**src/rtl/router_pkg.sv**
```systemverilog
// rtl/router_pkg.sv - shared types and header field positions for the router write side
package router_pkg;

    localparam int NUM_PORTS    = 3;
    localparam int HDR_ADDR_LSB = 0;
    localparam int HDR_ADDR_MSB = 1;
    localparam int HDR_LEN_LSB  = 2;
    localparam int HDR_LEN_MSB  = 7;

    localparam logic [1:0] ADDR_DROP = 2'b11;

    typedef enum logic [1:0] {
        IDLE    = 2'd0,
        PAYLOAD = 2'd1,
        PARITY  = 2'd2
    } wr_state_t;

endpackage

```
**src/rtl/router_wr_hold_reg.sv**
```systemverilog
// rtl/router_wr_hold_reg.sv - single-entry hold stage between the source and the three FIFOs
module router_wr_hold_reg #(
    parameter int DATA_WIDTH = 8,
    parameter int NUM_PORTS  = 3
) (
    input  logic                  write_clk,
    input  logic                  reset,
    input  logic                  i_load,
    input  logic [DATA_WIDTH-1:0] i_data,
    input  logic [1:0]            i_dest,
    input  logic                  i_drop,
    input  logic [NUM_PORTS-1:0]  i_fifo_full,
    output logic                  o_ready,
    output logic                  o_wr_fire,
    output logic [DATA_WIDTH-1:0] o_wr_data,
    output logic [NUM_PORTS-1:0]  o_write_inc
);

    logic                  r_valid;
    logic [DATA_WIDTH-1:0] r_data;
    logic [1:0]            r_dest;
    logic                  r_drop;
    logic [NUM_PORTS-1:0]  w_dest_oh;

    // Decoding to one-hot keeps the out-of-range drop address from indexing fifo_full.
    always_comb begin
        w_dest_oh = '0;
        for (int p = 0; p < NUM_PORTS; p++) begin
            w_dest_oh[p] = (r_dest == 2'(p));
        end
    end

    assign o_wr_fire   = r_valid && !r_drop && ((w_dest_oh & i_fifo_full) == '0);
    assign o_ready     = !r_valid || o_wr_fire;
    assign o_write_inc = o_wr_fire ? w_dest_oh : '0;
    assign o_wr_data   = r_data;

    always_ff @(posedge write_clk or posedge reset) begin
        if (reset) begin
            r_valid <= 1'b0;
            r_data  <= '0;
            r_dest  <= '0;
            r_drop  <= 1'b0;
        end else if (i_load) begin
            r_valid <= 1'b1;
            r_data  <= i_data;
            r_dest  <= i_dest;
            r_drop  <= i_drop;
        end else if (o_wr_fire || r_drop) begin
            r_valid <= 1'b0;
        end
    end

endmodule

```
**src/rtl/router_fifo_writer.sv**
```systemverilog
// rtl/router_fifo_writer.sv - write-side packet engine of the 1x3 router
// Optional statistics counters are enabled by defining ROUTER_WR_STATS_EN.
module router_fifo_writer #(
    parameter int DATA_WIDTH = 8,
    parameter int NUM_PORTS  = 3,
    parameter int CNT_WIDTH  = 16
) (
    input  logic                  write_clk,
    input  logic                  reset,
    input  logic [DATA_WIDTH-1:0] in_data,
    input  logic                  in_valid,
    output logic                  in_ready,
    input  logic [NUM_PORTS-1:0]  fifo_full,
    output logic [DATA_WIDTH-1:0] fifo_wr_data,
    output logic [NUM_PORTS-1:0]  fifo_write_inc,
`ifdef ROUTER_WR_STATS_EN
    output logic [CNT_WIDTH-1:0]  pkt_cnt,
    output logic [CNT_WIDTH-1:0]  err_cnt,
    output logic [CNT_WIDTH-1:0]  drop_cnt,
`endif
    output logic                  pkt_done,
    output logic                  parity_err,
    output logic                  pkt_drop
);

    import router_pkg::*;

    wr_state_t             r_state;
    wr_state_t             w_next_state;
    logic [5:0]            r_cnt;
    logic [DATA_WIDTH-1:0] r_acc;
    logic [1:0]            r_dest;
    logic                  r_drop;

    logic                  w_accept;
    logic                  w_wr_fire;
    logic [1:0]            w_hdr_dest;
    logic [5:0]            w_hdr_len;
    logic [1:0]            w_byte_dest;
    logic                  w_byte_drop;
    logic                  w_done_set;
    logic                  w_err_set;
    logic                  w_drop_set;

    assign w_accept   = in_valid && in_ready;
    assign w_hdr_dest = in_data[HDR_ADDR_MSB:HDR_ADDR_LSB];
    assign w_hdr_len  = in_data[HDR_LEN_MSB:HDR_LEN_LSB];

    always_ff @(posedge write_clk or posedge reset) begin
        if (reset) begin
            r_state <= IDLE;
        end else begin
            r_state <= w_next_state;
        end
    end

    always_comb begin
        w_next_state = r_state;
        if (w_accept) begin
            case (r_state)
                IDLE:    w_next_state = (w_hdr_len != 6'd0) ? PAYLOAD : PARITY;
                PAYLOAD: w_next_state = (r_cnt == 6'd1) ? PARITY : PAYLOAD;
                PARITY:  w_next_state = IDLE;
                default: w_next_state = IDLE;
            endcase
        end
    end

    // The header byte itself carries the route, so it must not use the latched dest.
    always_comb begin
        w_byte_dest = r_dest;
        w_byte_drop = r_drop;
        if (r_state == IDLE) begin
            w_byte_dest = w_hdr_dest;
            w_byte_drop = (w_hdr_dest == ADDR_DROP);
        end
        w_done_set = w_accept && (r_state == PARITY);
        w_err_set  = w_done_set && (r_acc != in_data) && !r_drop;
        w_drop_set = w_accept && (r_state == IDLE) && (w_hdr_dest == ADDR_DROP);
    end

    always_ff @(posedge write_clk or posedge reset) begin
        if (reset) begin
            r_cnt      <= '0;
            r_acc      <= '0;
            r_dest     <= '0;
            r_drop     <= 1'b0;
            pkt_done   <= 1'b0;
            parity_err <= 1'b0;
            pkt_drop   <= 1'b0;
        end else begin
            pkt_done   <= w_done_set;
            parity_err <= w_err_set;
            pkt_drop   <= w_drop_set;
            if (w_accept) begin
                case (r_state)
                    IDLE: begin
                        r_dest <= w_hdr_dest;
                        r_drop <= (w_hdr_dest == ADDR_DROP);
                        r_acc  <= in_data;
                        r_cnt  <= w_hdr_len;
                    end
                    PAYLOAD: begin
                        r_acc <= r_acc ^ in_data;
                        r_cnt <= r_cnt - 6'd1;
                    end
                    default: ;
                endcase
            end
        end
    end

    router_wr_hold_reg #(
        .DATA_WIDTH (DATA_WIDTH),
        .NUM_PORTS  (NUM_PORTS)
    ) u_hold (
        .write_clk   (write_clk),
        .reset       (reset),
        .i_load      (w_accept),
        .i_data      (in_data),
        .i_dest      (w_byte_dest),
        .i_drop      (w_byte_drop),
        .i_fifo_full (fifo_full),
        .o_ready     (in_ready),
        .o_wr_fire   (w_wr_fire),
        .o_wr_data   (fifo_wr_data),
        .o_write_inc (fifo_write_inc)
    );

`ifdef ROUTER_WR_STATS_EN
    always_ff @(posedge write_clk or posedge reset) begin
        if (reset) begin
            pkt_cnt  <= '0;
            err_cnt  <= '0;
            drop_cnt <= '0;
        end else begin
            if (pkt_done && (pkt_cnt != '1)) begin
                pkt_cnt <= pkt_cnt + CNT_WIDTH'(1);
            end
            if (parity_err && (err_cnt != '1)) begin
                err_cnt <= err_cnt + CNT_WIDTH'(1);
            end
            if (pkt_drop && (drop_cnt != '1)) begin
                drop_cnt <= drop_cnt + CNT_WIDTH'(1);
            end
        end
    end
`endif

endmodule
```
**config.mk**
```make
export PLATFORM = asap7
export DESIGN_NAME = router_fifo_writer
export DESIGN_NICKNAME = d
export VERILOG_FILES = /design/src/rtl/router_pkg.sv /design/src/rtl/router_wr_hold_reg.sv /design/src/rtl/router_fifo_writer.sv
export SDC_FILE = /design/constraint.sdc
export NUM_CORES = 1
export LEC_CHECK = 0
export ABC_AREA = 1
export BUFFER_PORTS_ARGS = -buffer_cell BUFx2_ASAP7_75t_R
export CAP_MARGIN = 0
export CORE_ASPECT_RATIO = 1.4
export CORE_MARGIN = 2
export CORE_UTILIZATION = 30
export CORNER = TC
export DETAILED_ROUTE_END_ITERATION = 10
export PLACE_DENSITY_LB_ADDON = 0.15
export SLEW_MARGIN = 10
export SYNTH_ARGS = -nofsm -noshare
export SYNTH_HDL_FRONTEND = slang
export SYNTH_SLANG_ARGS = --single-unit
```
**constraint.sdc**
```tcl
# times in ps, capacitances in fF
create_clock -name write_clk -period 360 [get_ports write_clk]
set_input_delay 90 -clock write_clk [delete_from_list [all_inputs] [get_ports write_clk]]
set_output_delay 90 -clock write_clk [all_outputs]
set_load 5 [all_outputs]
```
==> impl_results.md, run 1 <==
* Via density per instance at approximately 5.1
* Peak supply drop at roughly 3400 µV
* Design area at around 40 µm²
* Clock Latency Late Sink at roughly 55 ps
* Seq/Total Area, Yosys at a little over a third
* Initial Util at 30.9%
* Num rows at 45
* Synth warnings at 1
* Fin. max-slew vios at 0
* Via count at approximately 2100
* RePlAce Congestion at ~0.52
* Status: complete, no violations
* Total iterations of the first detailed-routing run at 2
* Share of layout cells above drive strength 1 at between 30% and 40%
* Clock transition at path regs at between 20 and 25 ps
* Power density over cell area at ~19000 nW/µm²
* FF+latch count, synth at 31
* Num CTS Buffers at 5
* Post-detail-place hpwl at between 400 and 500 µm
* Syn Area/Cell at roughly 0.14 µm²
* DIE AREA at 211 µm²
* Synth Instances at 239
* CP Class: reg -> out
* Routed Antenna Nets at 0
* First-pass GRT wire length at 1040 µm
* Number of max-cap violations at 0
* Clk sinks at 31
* Yosys cell types at 31
* Core Footprint at 107 µm²
* DIE WIDTH at 12.9 µm
* Vias in the first global route at 2096
* H-tree levels at 2
* CTS tree: done
* Final setup fails at 0
* DRT iter0 DRCs at 21
* Largest net degree at the start of global routing at 32
* N_diodes at 0
* Post-CTS Hold Fix Bufs at 0
* Crit path time final at around 350 ps
* Pleak at about 26 nW
* Layout net count at about 330
* Post-Syn Area at ~33 µm²
* Chip Height at 16.4 µm
* Clock tree buffer depth at 2
* CP Launch Type: flop
* GRT Util Overall at ~3.9%
* Final Hold Fails at 0
* Final period util at between 90% and 100%
* Crit end category: primary output
* Clk_skew at approximately 2.8 ps
* Setup WS pre-CTS at slightly below 30 ps
* Critical path peak fanout at 5
* Io pins at 29
* Worst Slack Setup Final at around 10 ps
* DR DRC count at 0
* M4 Track Usage GR at under 10%
* Grt ovf at 0
* GR Util M3 at between 8 and 9%
* Root buffer cell: BUFx4
* Crit path arrival time at around 260 ps
* Fmax at about 2900 MHz
* WP data required at about 270 ps
* Slew @ Worst Pin at roughly 100 ps
* Core Util, Final at between 30% and 40%
* M2 Use GR at 7.37%
* I/O Buffers at 28
* Busiest grt layer: M3
* Final WL at roughly 640 µm
* Routed len/inst at roughly 1.6 µm
* Worst Hold Class: in -> reg
* Layout area overhead at 22.4%
* Post-Place Cell Area at 38.5 µm²
* Slew headroom at between 60% and 70%
-- sequential cells by signal, summed over array words and instances (netlist names), 2 cells and up --
register and count:
r_cnt 6, r_state 2, u_hold.o_wr_data 8, r_acc 8, u_hold.r_dest 2
-- worst max-delay path, cell delays in order (launching register included) --
cell and delay, ps:
DFFASRHQNx1 66, BUFx6f 27, NAND2x2 14, OAI21x1 14, INVx2 13, NAND2x2 12, INVx2 10, AND3x1 24
BUFx3 24
-- routing by layer --
layer / share of wire, % / wire length [µm]
M7: 0 / 0
M6: 0 / 0
M5: 3.0 / 19
M4: 6.1 / 39
M3: 55 / 351
M2: 36 / 232
-- synthesized netlist by cell type --
library cell   n  area (µm²)
AND4x1         1       0.102
INVx2          1      0.0583
NOR2x2        20        2.92
NAND3x1        3       0.481
XOR2x2         2       0.321
TIEHIx1        1      0.0437
OR3x1          1      0.0875
BUFx4f         1       0.117
OR4x1          2       0.204
AOI21x1       17        1.98
NOR3x1         2       0.321
AOI22x1        1       0.146
XNOR2x2        9        1.44
DFFASRHQNx1   31        11.8
AND3x1         4       0.350
AO21x1        13        1.14
BUFx2          2       0.146
INVx5          1       0.102
NAND3x2        1       0.292
BUFx12f        3       0.787
INVx1         45        1.97
OAI21x1       20        2.33
NAND2x1        5       0.437
INVx3          1      0.0729
NOR2x1        31        2.71
OA21x2         2       0.204
BUFx6f         2       0.292
NAND2x2       13        1.90
AND2x2         1      0.0875
AND3x2         1       0.102
BUFx3          2       0.175
-- worst paths after layout --
check | slack [ps] | start | to | depth (start not counted)
max reg2reg | 61 | u_hold.r_dest[0] | r_cnt[2] | 11
min | 62 | in_data[1] | u_hold.r_dest[1] | 3
min reg2reg | 72 | u_hold.o_wr_data[6] | u_hold.o_wr_data[6] | 3
min in group asynchronous | 68 | reset | u_hold.o_wr_data[3] | 3
max | 10 | u_hold.r_dest[1] | fifo_write_inc[2] | 8
max in group asynchronous | 264 | reset | r_cnt[4] | 3
-- area by class of cell --
cell class	count	area [µm²]
tie cells	31	1.36
fillers	587	66.5
multi-input cells	149	17.6
clock buffers	8	0.933
inverters	48	2.25
well taps	90	2.62
repair buffers	46	3.99
flip-flops and latches	31	11.8
-- placed cells by master (no fill, tap or decap), types with 2 or more instances in the layout --
cell type and instances:
BUFx4 5, NOR3x1 2, BUFx6f 6, AOI21x1 17
OA21x2 2, AO21x1 13, INVx1 42, INVx2 4
BUFx2 27, BUFx8 2, NOR2x1 31, AND3x1 4
OR4x1 2, NAND2x1 5, NAND2x2 13, XOR2x2 2
NAND3x1 3, BUFx3 14, TIEHIx1 31, DFFASRHQNx1 31
XNOR2x2 9, OAI21x1 20, NOR2x2 20
-- kinds of logic (layout without fill, tap and decap cells) --
logic type,Yosys count,count (layout),synth area share (%)
AOI/OAI and AO/OA,53,53,17.5
xor gates and xnor gates,11,11,5.34
DFF,31,31,35.5
other,1,31,0.132
buffers and inverters,58,102,11.2
and+or+nand+nor,85,85,30.2
-- metrics by stage --
step	TNS (ps)	total power [mW]	cells	hold slack, ps
floorplan	0	0.634	269	66.1
global placement	0	0.675	385	72.4
detailed placement	0	0.678	385	73.1
CTS	0	0.775	397	60.3
global route	-0.801	0.821	403	60.6
finish	0	0.783	403	61.9
-- timing repair --
| action | CTS | global route |
|---|---|---|
| pin swaps | 0 | 3 |
| cloned | 0 | 0 |
| setup buffers | 4 | 6 |
| resized for setup | 3 | 2 |
| setup endpoints to repair | 4 | 4 |
-- power by group --
part	leakage [nW]	total [mW]	switching (mW)	internal, mW
clock	1.14	0.0821	0.0359	0.0462
combinational	19.2	0.507	0.304	0.203
sequential	5.44	0.194	0.0290	0.165
No activity file was read; power rests on OpenSTA's default activity.
==> run 2: changes to the inputs <==
==> constraint.sdc (replaced) <==
# times in ps, capacitances in fF
create_clock -name write_clk -period 390 [get_ports write_clk]
set_input_delay 97.5 -clock write_clk [delete_from_list [all_inputs] [get_ports write_clk]]
set_output_delay 97.5 -clock write_clk [all_outputs]
set_load 5 [all_outputs]
==> impl_results.md, run 2 (same netlist as run 1, synthesis figures left out) <==
* Worst Hold Class: in -> reg
* WP data required at 293 ps
* N_diodes at 0
* Final period util at between 90% and 100%
* Via density per instance at about 5
* Clock transition at path regs at 20 ps
* RePlAce Congestion at a little over 0.5
* Clock Latency Late Sink at 55 ps
* Num CTS Buffers at 5
* GRT Util Overall at between 3 and 4%
* M3 Routed Length at 320 µm
* Final setup fails at 0
* Clk sinks at 31
* Layout net count at approximately 320
* Crit end category: primary output
* Pleak at 24.1 nW
* Power density over cell area at between 15000 and 20000 nW/µm²
* Chip Height at between 15 and 20 µm
* Setup TNS at 0 ps
* DIE WIDTH at between 10 and 15 µm
* Hold wc startpoint: in_data[1]
* Peak supply drop at 3520 µV
* Slew headroom at around two thirds
* Core Util, Final at between 30% and 40%
* Crit path time final at 377 ps
* Largest net degree at the start of global routing at 32
* Commonest cells after routing, fill and taps aside: INVx1, NOR2x1, DFFASRHQNx1, TIEHIx1, BUFx2
* Internal power at between 300 and 400 µW
* Switching Share at 48.2%
* DIE AREA at ~210 µm²
* Clock tree buffer depth at 2
* Routed len/inst at around 1.6 µm
* Hold slack at a little under 70 ps
* Part of the power in the clock network at roughly a tenth
* Commonest non-fill, non-tap cell in the layout: INVx1
* Num rows at between 40 and 50
* Critical path peak fanout at 5
* Fmax at between 2000 and 3000 MHz
* CP Class: reg -> out
* Cell depth of the worst hold path at 3
* Vias in the first global route at around 2000
* CTS tree: done
* Final Hold Fails at 0
* Final WL at about 620 µm
* Share of layout cells above drive strength 1 at between 30% and 40%
* Number of max-cap violations at 0
* Core Footprint at around 110 µm²
* Post-detail-place hpwl at about 470 µm
* Switching power at 332 µW
* Via count at around 2000
* Seq pwr share at between 20% and 30%
* Layout area overhead at 19.0%
* Routed Antenna Nets at 0
* Clk_skew at 2.69 ps
* DR DRC count at 0
* FF-to-FF End: r_acc[3]
* Comb pwr share at between 60% and 70%
* M4 WL at about 36 µm
* RSZ-0062 raised after global routing: no
* Root buffer cell: BUFx4
* Hold endpoint: u_hold.r_dest[1]
* Grt ovf at 0
* CP Launch Type: flop
* Reg2reg start: u_hold.r_dest[0]
* First-pass GRT wire length at between 900 and 1000 µm
* Io pins at 29
* R2r setup slk at 87 ps
* DRT M2 WL at between 200 and 250 µm
* Total iterations of the first detailed-routing run at 3
* Slew @ Worst Pin at approximately 110 ps
* Post-CTS sizing at 0
* DR top layer: M5
* Fin. max-slew vios at 0
* H-tree levels at 2
* I/O Buffers at 28
* DRT iter0 DRCs at 43
* Crit path arrival time at about 280 ps
* Reg2reg path depth at 8
* Initial Util at just over 30%
* Status: complete, no violations
==> run 2: critical path, stage by stage (launching register included) <==
cell         delay [ps]
DFFASRHQNx1          78
BUFx6f               30
AND3x1               18
NOR2x1               17
NAND2x2              15
INVx1                14
AND3x1               24
BUFx2                27
==> run 2: power groups by stage <==
stage / clock [mW] / combinational [mW] / sequential (mW)
floorplan: 0 / 0.405 / 0.180
global placement: 0 / 0.425 / 0.190
detailed placement: 0 / 0.427 / 0.190
CTS: 0.0743 / 0.442 / 0.182
global route: 0.0773 / 0.462 / 0.184
finish: 0.0716 / 0.437 / 0.181
==> run 2: metal layers <==
layer	track usage, %	vias to the layer above
M1	-	825
M2	7.59	1114
M3	7.90	59
M4	1.49	20
M5	1.42	0
M6	0	0
M7	0	-
==> run 2: worst max path at each step <==
stage                     startpoint           endpoint
floorplan               fifo_full[2]  fifo_write_inc[0]
global placement        fifo_full[2]  fifo_write_inc[2]
detailed placement      fifo_full[2]  fifo_write_inc[2]
CTS                           r_drop  fifo_write_inc[2]
global route        u_hold.r_dest[0]  fifo_write_inc[0]
finish              u_hold.r_dest[0]  fifo_write_inc[2]
==> run 2: area by class of cell <==
type	instances	area (µm²)
tie cells	31	1.36
fillers	547	67.6
well taps	90	2.62
flip-flops and latches	31	11.8
inverters	48	2.20
clock buffers	8	0.860
multi-input cells	149	17.6
repair buffers	37	3.00
==> run 2: stage by stage <==
step                      worst slack (ps)  cell area (µm²)  std cells  power, mW
final                                 13.0             39.4        394      0.689
after global routing                 0.372             39.4        394      0.723
after CTS                             9.35             39.3        393      0.698
after detailed placement              45.1             38.1        383      0.617
after global placement                45.4             38.1        383      0.615
after floorplan                       85.5             34.4        269      0.585
==> run 2: what timing repair did <==
item,4_1_cts,5_1_grt
hold buffers,0,0
pin swaps,0,0
setup buffers,2,1
setup endpoints to repair,2,2
==> run 3: changes to the inputs <==
--- a/config.mk
+++ b/config.mk
@@ -10,10 +10,11 @@
 export CAP_MARGIN = 0
 export CORE_ASPECT_RATIO = 1.4
 export CORE_MARGIN = 2
-export CORE_UTILIZATION = 30
+export CORE_UTILIZATION = 45
 export CORNER = TC
 export DETAILED_ROUTE_END_ITERATION = 10
 export PLACE_DENSITY_LB_ADDON = 0.15
+export REMOVE_ABC_BUFFERS = 1
 export SLEW_MARGIN = 10
 export SYNTH_ARGS = -nofsm -noshare
 export SYNTH_HDL_FRONTEND = slang
==> impl_results.md, run 3 (same netlist as run 1, synthesis figures left out) <==
* Largest net degree at the start of global routing at 26
* Num rows at 36
* Layout area overhead at 18.0%
* Routed len/inst at approximately 1.5 µm
* DRT M2 WL at about 200 µm
* Final setup fails at 0
* Worst path slowest cell: DFFASRHQNx1
* Post-detail-place hpwl at 439 µm
* Fin. max-slew vios at 0
* Num CTS Buffers at 5
* Grt ovf at 0
* DR DRC count at 0
* N_diodes at 0
* Internal power at between 300 and 400 µW
* Part of the power in the clock network at under 10%
* Io pins at 29
* Final period util at between 90% and 100%
* Comb pwr share at between 60% and 70%
* Cell Chain, Critical Path: INVx5 -> NAND2x2 -> OAI21x1 -> INVx2 -> NAND2x2 -> INVx1 -> AND3x1 -> BUFx2
* M3 Routed Length at 302 µm
* Pleak at between 20 and 25 nW
* M4 WL at roughly 43 µm
* Peak supply drop at between 3000 and 4000 µV
* Crit path top cell by count: NAND2x2
* Clk sinks at 31
* Crit path time final at 373 ps
* Clock Latency Late Sink at 52 ps
* Power density over cell area at 17800 nW/µm²
* Clock tree buffer depth at 2
* Seq pwr share at 26.2%
* Slew @ Worst Pin at ~140 ps
* Chip Height at ~14 µm
* I/O Buffers at 28
* Share of layout cells above drive strength 1 at roughly a third
* Total iterations of the first detailed-routing run at 4
* Routed Antenna Nets at 0
* Worst Hold Class: in -> reg
* Critical path's largest stage delay at ~84 ps
* Via density per instance at between 5 and 6
* Via count at approximately 2000
* CP Class: reg -> out
* Core Footprint at 69.8 µm²
* RePlAce Congestion at approximately 0.53
* Initial Util at 47.4%
* DRT iter0 DRCs at 24
* Critical path peak fanout at 4
* GRT Util Overall at ~4.7%
* CP Launch Type: flop
* Clock transition at path regs at approximately 33 ps
* Final Hold Fails at 0
* Slew headroom at 57.0%
* Vias in the first global route at around 2000
* Fmax at about 2700 MHz
* Root buffer cell: BUFx2
* CTS tree: done
* Status: complete, no violations
* DIE AREA at about 160 µm²
* Clk_skew at slightly below 5 ps
* WP data required at just under 300 ps
* Crit end category: primary output
* First-pass GRT wire length at between 900 and 1000 µm
* Layout net count at between 300 and 400
* Setup TNS at 0 ps
* Commonest non-fill, non-tap cell in the layout: INVx1
* Switching power at around 340 µW
* Final WL at ~570 µm
* H-tree levels at 2
* DIE WIDTH at between 10 and 15 µm
* Commonest cells after routing, fill and taps aside: INVx1, BUFx2, NOR2x1, DFFASRHQNx1, TIEHIx1
* Crit path arrival time at 276 ps
* Hold slack at 66.0 ps
* Number of max-cap violations at 0
* RSZ-0062 raised after global routing: no
* Switching Share at 48.3%
## run 3: final cells by class
type	instances	area, µm²
fill	415	30.8
multi-input combinational	149	17.6
sequential	31	11.8
timing repair buffer	39	3.24
inverter	48	2.22
tap	72	2.10
tie	31	1.36
clock buffer	7	0.744
clock inverter	1	0.0729
## run 3: what timing repair did
action | in CTS | in global routing
hold buffers | 0 | 0
endpoints found under the hold margin | 0 | 0
setup buffers | 2 | 3
gates resized for setup | 0 | 1
pin swaps | 0 | 1
gates cloned | 0 | 0
endpoints found under the setup margin | 2 | 3
## run 3: metal layers
metal	part of all wire (%)	GRT usage [%]	vias to the layer above
M1	-	-	829
M3	53	10.6	80
M5	3.2	1.63	0
M2	36	8.87	1063
M6	0	0	0
M7	0	0	-
M4	7.6	1.40	20
## run 3: path summary, 6_finish.rpt
kind	end	from	slack (ps)	depth (start not counted)
max in group asynchronous	parity_err	reset	223	3
max reg2reg	u_hold.o_wr_data[4]	u_hold.r_dest[0]	101	9
min in group asynchronous	u_hold.o_wr_data[0]	reset	72	2
min	u_hold.r_dest[1]	in_data[1]	66	3
max	fifo_write_inc[2]	u_hold.r_dest[0]	17	8
min reg2reg	parity_err	r_drop	66	2
## run 3: power by group through the flow
stage | Combinational [mW] | Clock (mW) | Sequential, mW
after floorplan | 0.366 | 0 | 0.188
after global placement | 0.423 | 0 | 0.190
after detailed placement | 0.425 | 0 | 0.190
after CTS | 0.440 | 0.0694 | 0.182
after global routing | 0.469 | 0.0731 | 0.184
final | 0.444 | 0.0679 | 0.181
## run 3: critical path, delay by kind of cell (launching register included)
family | cells | cell delay, ps
flip-flops | 1 | 84
AND/OR/NAND/NOR | 3 | 52
buffers and inverters | 4 | 71
AO/OA/AOI/OAI | 1 | 15
## run 3: metrics by stage
stage | setup WS (ps) | cells | total power [mW] | utilization (%) | instance area (µm²)
floorplan | 0.860 | 259 | 0.555 | - | 32.9
global placement | 46.5 | 365 | 0.613 | 53.9 | 37.6
detailed placement | 44.6 | 365 | 0.616 | 53.9 | 37.6
CTS | 7.79 | 375 | 0.691 | 55.5 | 38.8
global route | 0.139 | 378 | 0.726 | 55.9 | 39.0
finish | 16.9 | 378 | 0.694 | 55.9 | 39.0
